**config.mk**
```make
export PLATFORM = asap7
export DESIGN_NAME = op_sequencer
export DESIGN_NICKNAME = d
export VERILOG_FILES = /design/src/rtl/op_sequencer.sv
export SDC_FILE = /design/constraint.sdc
export NUM_CORES = 1
export LEC_CHECK = 0
export ABC_CLOCK_PERIOD_IN_PS = 300
export BUFFER_PORTS_ARGS = -buffer_cell BUFx2_ASAP7_75t_R
export CORE_UTILIZATION = 40
export CORNER = BC
export CTS_CLUSTER_DIAMETER = 10
export DETAILED_ROUTE_END_ITERATION = 8
export PLACE_DENSITY = 0.56
export SLEW_MARGIN = 20
export SYNTH_ARGS = -nofsm -noshare
export SYNTH_HDL_FRONTEND = slang
export SYNTH_SLANG_ARGS = --single-unit
```
**constraint.sdc**
```tcl
# times in ps, capacitances in fF
create_clock -name clk -period 300 [get_ports clk]
set_input_delay 15 -clock clk [delete_from_list [all_inputs] [get_ports clk]]
set_output_delay 15 -clock clk [all_outputs]
set_load 0.5 [all_outputs]
```
**src/rtl/op_sequencer.sv**
```systemverilog
// Issues a stored program of operation words to a cpu over a start/done handshake.
// Define ISSUE_TIMEOUT_EN to bound each WAIT by TIMEOUT_CYCLES and add a sticky ERR state.
module op_sequencer #(
    parameter int PROG_DEPTH     = 16,
    parameter int TIMEOUT_CYCLES = 1024,
    parameter int OP_W           = 16     // width of one operation word
) (
    input  logic                          clk,
    input  logic                          reset,
    input  logic                          wr_en,
    input  logic [$clog2(PROG_DEPTH)-1:0] wr_addr,
    input  logic [OP_W-1:0]               wr_data,
    output logic                          wr_err,
    input  logic                          run,
    input  logic [$clog2(PROG_DEPTH):0]   prog_len,
    input  logic                          abort,
    output logic [OP_W-1:0]               op,
    output logic                          start,
    input  logic                          done_in,
    output logic                          busy,
    output logic [$clog2(PROG_DEPTH)-1:0] pc,
    output logic                          finished,
    output logic                          timeout_err
);
    localparam int AW = $clog2(PROG_DEPTH);
    localparam logic [AW:0] DEPTH_L = PROG_DEPTH[AW:0];

    typedef enum logic [2:0] {
        IDLE,
        ISSUE,
        WAIT,
        FIN
`ifdef ISSUE_TIMEOUT_EN
        , ERR
`endif
    } state_t;

    logic [OP_W-1:0] mem [PROG_DEPTH];

    state_t          state_reg, state_next;
    logic [AW-1:0]   pc_reg, pc_next;
    logic [AW:0]     len_reg, len_next, len_sat;
    logic [OP_W-1:0] op_reg;
    logic            wr_err_reg;
    logic            load_op, accept_run, wr_ok, last_word, timeout_hit;

    assign len_sat   = (prog_len > DEPTH_L) ? DEPTH_L : prog_len;
    assign last_word = ({1'b0, pc_reg} == (len_reg - 1'b1));
    assign wr_ok     = wr_en && (state_reg == IDLE);

`ifdef ISSUE_TIMEOUT_EN
    localparam int CW = $clog2(TIMEOUT_CYCLES + 1);
    logic [CW-1:0] cnt_reg;
    logic          timeout_err_reg;

    assign timeout_hit = (cnt_reg == CW'(TIMEOUT_CYCLES - 1));

    always_ff @(posedge clk or posedge reset) begin
        if (reset) begin
            cnt_reg         <= '0;
            timeout_err_reg <= 1'b0;
        end else begin
            if (state_reg == ISSUE)
                cnt_reg <= '0;
            else if (state_reg == WAIT)
                cnt_reg <= cnt_reg + 1'b1;
            if (accept_run)
                timeout_err_reg <= 1'b0;
            else if (state_reg == WAIT && state_next == ERR)
                timeout_err_reg <= 1'b1;
        end
    end

    assign timeout_err = timeout_err_reg;
`else
    // The parameter stays referenced so builds without the timeout remain warning-free.
    assign timeout_hit = 1'b0;
    assign timeout_err = (TIMEOUT_CYCLES < 0);
`endif

    always_comb begin
        state_next = state_reg;
        pc_next    = pc_reg;
        len_next   = len_reg;
        load_op    = 1'b0;
        accept_run = 1'b0;
        case (state_reg)
            IDLE:  accept_run = run;
            ISSUE: state_next = abort ? IDLE : WAIT;
            WAIT: begin
                if (abort) begin
                    state_next = IDLE;
                end else if (done_in) begin
                    if (last_word) begin
                        state_next = FIN;
                    end else begin
                        pc_next    = pc_reg + 1'b1;
                        state_next = ISSUE;
                        load_op    = 1'b1;
                    end
                end
`ifdef ISSUE_TIMEOUT_EN
                else if (timeout_hit) begin
                    state_next = ERR;
                end
`endif
            end
            FIN:   state_next = IDLE;
`ifdef ISSUE_TIMEOUT_EN
            ERR: begin
                if (abort)
                    state_next = IDLE;
                else
                    accept_run = run;
            end
`endif
            default: state_next = IDLE;
        endcase
        if (accept_run) begin
            len_next   = len_sat;
            pc_next    = '0;
            state_next = (len_sat == '0) ? FIN : ISSUE;
            load_op    = (len_sat != '0);
        end
    end

    // Program memory has no reset; writes only land while idle.
    always_ff @(posedge clk) begin
        if (wr_ok)
            mem[wr_addr] <= wr_data;
    end

    always_ff @(posedge clk or posedge reset) begin
        if (reset) begin
            state_reg  <= IDLE;
            pc_reg     <= '0;
            len_reg    <= '0;
            op_reg     <= '0;
            wr_err_reg <= 1'b0;
        end else begin
            state_reg  <= state_next;
            pc_reg     <= pc_next;
            len_reg    <= len_next;
            wr_err_reg <= wr_en && (state_reg != IDLE);
            // Forward a same-edge write so a run issued with it sees the new word.
            if (load_op)
                op_reg <= (wr_ok && wr_addr == pc_next) ? wr_data : mem[pc_next];
        end
    end

    assign op       = op_reg;
    assign start    = (state_reg == ISSUE);
    assign finished = (state_reg == FIN);
    assign busy     = (state_reg != IDLE);
    assign pc       = pc_reg;
    assign wr_err   = wr_err_reg;

endmodule

```
==> results of run 1 <==
cell usage after synthesis:
| cell type | n | area (um^2) |
|---|---|---|
| OR2x6 | 1 | 0.175 |
| AND5x1 | 1 | 0.117 |
| INVx1 | 52 | 2.27 |
| OR3x1 | 10 | 0.875 |
| BUFx6f | 13 | 1.90 |
| OA31x2 | 1 | 0.219 |
| AO221x1 | 64 | 9.33 |
| AND4x1 | 5 | 0.510 |
| INVx2 | 4 | 0.233 |
| TIEHIx1 | 1 | 0.0437 |
| TIELOx1 | 1 | 0.0437 |
| OAI22x1 | 2 | 0.292 |
| OR5x1 | 1 | 0.117 |
| NAND3x1 | 1 | 0.160 |
| NAND2x1 | 138 | 12.1 |
| DFFASRHQNx1 | 28 | 10.6 |
| AOI221x1 | 16 | 3.27 |
| OA22x2 | 1 | 0.146 |
| AO21x1 | 199 | 17.4 |
| NOR2x1 | 132 | 11.5 |
| OR4x1 | 22 | 2.25 |
| INVx3 | 2 | 0.146 |
| NOR2x2 | 1 | 0.146 |
| OR2x2 | 2 | 0.175 |
| NOR3x1 | 1 | 0.160 |
| OA211x2 | 65 | 7.58 |
| XNOR2x2 | 2 | 0.321 |
| AND2x2 | 88 | 7.70 |
| OAI21x1 | 2 | 0.233 |
| NAND3x2 | 1 | 0.292 |
| AND2x4 | 2 | 0.292 |
| BUFx2 | 113 | 8.24 |
| AND3x1 | 81 | 7.09 |
| OR3x2 | 1 | 0.102 |
| BUFx3 | 14 | 1.22 |
| OA21x2 | 135 | 13.8 |
| XNOR2x1 | 3 | 0.525 |
| AOI21x1 | 1 | 0.117 |
| DFFHQNx1 | 256 | 74.6 |
cells by family (layout without fill, tap and decap cells):
| kind of cell | Yosys count | count (layout) | share of synthesized area [%] |
|---|---|---|---|
| buffers and inverters | 198 | 298 | 7.14 |
| flip-flops | 284 | 284 | 43.4 |
| other | 2 | 29 | 0.0446 |
| AO/OA/AOI/OAI | 486 | 486 | 26.7 |
| XOR/XNOR | 5 | 5 | 0.431 |
| AND/OR/NAND/NOR | 488 | 489 | 22.3 |
cell type report:
cell class              count  area, um^2  share of cell area (%)
inverters                  58        2.68                    1.23
well taps                 162        4.72                    2.17
tie cells                  29        1.27                   0.583
flip-flops and latches    284        85.3                    39.2
repair buffers            212        19.5                    8.95
multi-input cells         980        97.4                    44.7
clock buffers              24        6.39                    2.93
clock inverters             4       0.539                   0.248
power groups by stage:
stage	registers, mW	clock network (mW)	logic, mW
finish	3.17	1.13	2.78
global route	3.21	1.17	2.91
CTS	3.17	1.14	2.75
detailed placement	3.22	0	2.67
global placement	3.22	0	2.67
floorplan	3.16	0	2.38
path summary, 6_finish.rpt:
path / endpoint / slack [ps] / cells past startpoint
max: op[11]$_DFFE_PP0P_ / -36 / 11
min: mem[15][13]$_DFFE_PP_ / 4 / 5
max reg2reg: op[11]$_DFFE_PP0P_ / -36 / 11
min reg2reg: mem[3][13]$_DFFE_PP_ / 45 / 2
max in group asynchronous: op[15]$_DFFE_PP0P_ / 259 / 2
min in group asynchronous: op[8]$_DFFE_PP0P_ / 8 / 2
routing by layer:
layer | vias up | GRT usage (%) | part of all wire (%)
M7 | - | 0 | 0
M6 | 0 | 0 | 0
M4 | 51 | 1.67 | 7.6
M5 | 0 | 0.909 | 1.2
M1 | 5270 | - | -
M2 | 8061 | 25.9 | 42
M3 | 744 | 22.1 | 50
repair_timing:
action	4_1_cts	5_1_grt
pin swaps	17	17
resized for setup	12	10
hold endpoints to repair	281	0
hold buffers	71	0
gates cloned	2	2
setup endpoints to repair	16	16
setup buffers	2	4
worst max-delay path, cell delays in order (launching register included):
cell         delay [ps]
DFFASRHQNx1          53
XNOR2x1              25
OA211x2              29
OA22x2               26
OR2x6                23
BUFx6f               14
BUFx24               19
AND3x1               22
AO221x1              20
OA211x2              27
OR4x1                27
AOI221x1             12
==> results.md, run 1 <==
- DR WL M3: 2.59 mm
- Setup CP Type: reg2reg
- # fillers: 2355
- WL M4: 398 um
- Lkg Pwr: 144 nW
- Worst-Skew Late Latency: 68 ps
- Sequential power share: 44.8%
- Die Width: 24.2 um
- Yosys cell types: 39
- Fin nets: 1613
- Sink Count: 284
- GP Congestion: 0.561
- Clk pwr share: 15.9%
- Clk slew on worst S/H paths: 20 ps
- Final Core Density: 45.1%
- Largest net degree at the start of global routing: 56
- CTS H-tree lvls: 1
- Failing checks: negative setup slack
- CTS tree: done
- Hold WC Path Type: in2reg
- DR vias: 14100
- Ports: 56
- Total CTS buffers: 17
- Share of cells above drive strength 1: 34.5%
- DP Area: 204 um^2
- RSZ-0062 raised after global routing: true
- Max-cap violations: 0
- Vias/cell: 8.06
- Worst EP required: 349 ps
- Least-Margin Pin Slew: 222 ps
- Startpoint types: flip-flop
- Register area share after synthesis: 43.4%
- Initial Util: 40.7%
- Minimum clock period: 336 ps
- Comb pwr share: 39.3%
- Vias in the first global route: 12300
- Switch share: 30.5%
- Initial drt markers: 369
- Placed insts: 1644
- Worst rel slew slack: 30.6%
- Commonest non-fill, non-tap cells in the layout: DFFHQNx1, AO21x1, NAND2x1, OA21x2, NOR2x1
- First-pass GRT wire length: 7.59 mm
- Synth Instances: 1463
- YS warnings: 1
- Worst vdd ir: 19.4 mV
- Place WS: -30.0 ps
- Clock buffer depth: 3
- Setup TNS: -515 ps
- Cell Area, Synth: 196 um^2
- Mean post-synth cell area: 0.134 um^2
- Number of detailed-route iterations in the first pass: 4
- Final total power: 7.09 mW
- Antenna diodes: 0
- R2r startpoint: len_reg[2]$_DFFE_PP0P_
- Seq cells post-synth: 284
- Port buffer count: 54
- DR DRC count: 0
- Worst EP arrival: 385 ps
- Area grow syn2layout: 10.9%
- Final hold vios: 0
- Non-Filler Instances: 1753
- Critical Path End Type: flip-flop
- Routed wire per std cell: 2.98 um
- Setup crit start: len_reg[2]$_DFFE_PP0P_
- Core area: 483 um^2
- GRT overflow: 0
- Die area: 583 um^2
- Final setup margin: -36.0 ps
- Hpwl dp: 3.14 mm
- Power Internal: 4.93 mW
- DIE HEIGHT: 24.2 um
- Critical path fanouts, max: 31
- Clock Root Buffer: BUFx8
- WL M2: 2.17 mm
- Number of nets with antenna violations after routing: 0
- Total GRT Usage: 10.5%
- Rows: 81
- Min-delay src: wr_data[13]
- Fmax: 2980 MHz
- Power density over the cells: 32500 nW/um^2
- Finished Cell Area: 218 um^2
- Clock Skews: 7.03 ps
- Fin. max-slew vios: 0
- Post-route clock period utilization: 112%
- Hold Slack: 3.96 ps
- Largest register FFs: 256
- Commonest non-fill, non-tap cell in the layout: DFFHQNx1
- Routed WL: 5.22 mm
- Status: finished, violations left
- Final setup fails: 16
- NetSw: 2.16 mW
(Power assumes the default switching activity.)
==> run 2: changes to the inputs <==
- CORE_ASPECT_RATIO: not set -> 0.5
==> results.md, run 2 (synthesized netlist as in run 1, its figures left out) <==
- Fin. max-slew vios: 0
- Setup CP Type: reg2reg
- RSZ-0062 raised after global routing: true
- Final setup margin: -41.2 ps
- Hold Path End: mem[10][10]$_DFFE_PP_
- Lkg Pwr: 143 nW
- Max-cap violations: 0
- Slowest CP cell: DFFASRHQNx1
- Fmax: 2930 MHz
- CTS H-tree lvls: 1
- Initial Util: 40.8%
- Antenna diodes: 0
- GRT overflow: 0
- Vias/cell: 8.29
- DR vias: 14400
- Largest register FFs: 256
- Reg2Reg Depth: 11
- Initial drt markers: 375
- CP bufs+invs: 2
- Clock buffer depth: 3
- Final setup fails: 16
- Reg2reg end: op[4]$_DFFE_PP0P_
- Minimum clock period: 341 ps
- Worst EP required: 347 ps
- DIE HEIGHT: 17.7 um
- Worst rel slew slack: 28.2%
- DR WL M3: 2.35 mm
- Die Width: 33.3 um
- Core area: 481 um^2
- Commonest non-fill, non-tap cells in the layout: DFFHQNx1, AO21x1, NAND2x1, OA21x2, BUFx2
- Most Frequent Cell on Critical Path: BUFx6f
- GP Congestion: 0.556
- Number of detailed-route iterations in the first pass: 5
- Routed wire per std cell: 2.96 um
- Fin nets: 1613
- Total GRT Usage: 10.3%
- Placed insts: 1621
- Total CTS buffers: 15
- Number of nets with antenna violations after routing: 0
- Worst-Skew Late Latency: 65 ps
- Clock Root Buffer: BUFx8
- Critical Path End Type: flip-flop
- Startpoint types: flip-flop
- Routed WL: 5.13 mm
- Critical path fanouts, max: 47
- Non-Filler Instances: 1733
- Sink Count: 284
- Hpwl dp: 3.07 mm
- CP top delay family: compound AO/OA/AOI/OAI gates
- Min-delay src: wr_data[10]
- Worst vdd ir: 8.37 mV
- Critical Path Max Stage Delay: 54 ps
- Clk slew on worst S/H paths: 16 ps
- Finished Cell Area: 217 um^2
- Rows: 57
- Hold WC Path Type: in2reg
- Worst EP arrival: 388 ps
- Vias in the first global route: 12500
- Power density over the cells: 32400 nW/um^2
- Share of cells above drive strength 1: 34.5%
- R2r startpoint: len_reg[2]$_DFFE_PP0P_
- DR DRC count: 0
- Largest net degree at the start of global routing: 48
- DP Area: 202 um^2
- Final hold vios: 0
- WHS Path Cells: 4
- Failing checks: negative setup slack
- Final total power: 7.03 mW
- CP Cell Sequence: NAND3x1, AND4x1, AO21x1, OA22x2, OAI21x1, BUFx6f, BUFx6f, AO221x1, OA211x2, OR4x1, AOI221x1
- Status: finished, violations left
- Clock Skews: 6.53 ps
- Die area: 589 um^2
- Area grow syn2layout: 10.3%
- WL M4: 461 um
- Commonest non-fill, non-tap cell in the layout: DFFHQNx1
- CTS tree: done
- First-pass GRT wire length: 7.48 mm
- Port buffer count: 54
- WL M2: 2.21 mm
- Reg2Reg Setup Slack: -41 ps
- Ports: 56
- Least-Margin Pin Slew: 230 ps
- Post-route clock period utilization: 114%
run 2: cell count changes in the layout (fill, tap and decap cells not counted), sizes merged:
cell  change
INV       -2
BUF       +1
run 2: metrics by stage:
step | worst slack (ps) | utilization, % | hold WS [ps] | setup TNS, ps
6_report | -41.2 | 45.0 | 2.42 | -551
2_1_floorplan | -10.8 | - | 17.3 | -169
5_1_grt | -44.5 | 45.0 | 0.389 | -642
3_5_place_dp | -30.8 | 42.1 | 30.9 | -429
4_1_cts | -33.1 | 44.9 | 1.12 | -484
3_3_place_gp | -27.0 | 42.1 | 30.7 | -339
run 2: worst max path at each step:
stage | startpoint | to | slack (ps) | depth (start not counted)
after CTS | len_reg[2]$_DFFE_PP0P_ | op[2]$_DFFE_PP0P_ | -33 | 12
after detailed placement | len_reg[2]$_DFFE_PP0P_ | op[1]$_DFFE_PP0P_ | -31 | 11
after floorplan | len_reg[2]$_DFFE_PP0P_ | op[0]$_DFFE_PP0P_ | -11 | 13
after global routing | len_reg[2]$_DFFE_PP0P_ | op[13]$_DFFE_PP0P_ | -44 | 11
after global placement | len_reg[2]$_DFFE_PP0P_ | op[1]$_DFFE_PP0P_ | -27 | 11
final | len_reg[2]$_DFFE_PP0P_ | op[4]$_DFFE_PP0P_ | -41 | 11
run 2: area by class of cell:
| cell class | instances | area (um^2) |
|---|---|---|
| Tap cell | 143 | 4.17 |
| Clock buffer | 23 | 5.77 |
| Clock inverter | 2 | 0.423 |
| Fill cell | 2366 | 265 |
| Sequential cell | 284 | 85.3 |
| Multi-Input combinational cell | 980 | 97.2 |
| Inverter | 58 | 2.68 |
| Timing Repair Buffer | 214 | 19.7 |
| Tie cell | 29 | 1.27 |
run 2: where the power goes:
part,switching [mW],internal (mW),leakage [nW],total [mW]
registers,0.495,2.68,39.9,3.17
clock network,0.510,0.542,5.86,1.05
logic,1.15,1.65,97.0,2.80
run 2: routing by layer:
metal	global-route usage (%)	part of all wire (%)	up-vias
M3	20.1	46	885
M6	0	0	0
M4	1.70	9.0	82
M1	-	-	5269
M2	26.8	43	8126
M5	1.39	1.9	0
M7	0	0	-
run 2: timing repair:
item / 4_1_cts / 5_1_grt
endpoints found under the hold margin: 280 / 0
pin swaps: 25 / 9
setup endpoints to repair: 16 / 16
gates cloned: 4 / 1
hold buffers: 79 / 0
setup buffers: 4 / 0
gates resized for setup: 20 / 12
run 2: worst reg2reg max path, stage by stage (launching register included):
cell         delay, ps
DFFASRHQNx1         54
NAND3x1             27
AND4x1              24
AO21x1              13
OA22x2              26
OAI21x1             20
BUFx6f              18
BUFx6f              21
AO221x1             53
OA211x2             28
OR4x1               28
AOI221x1            12
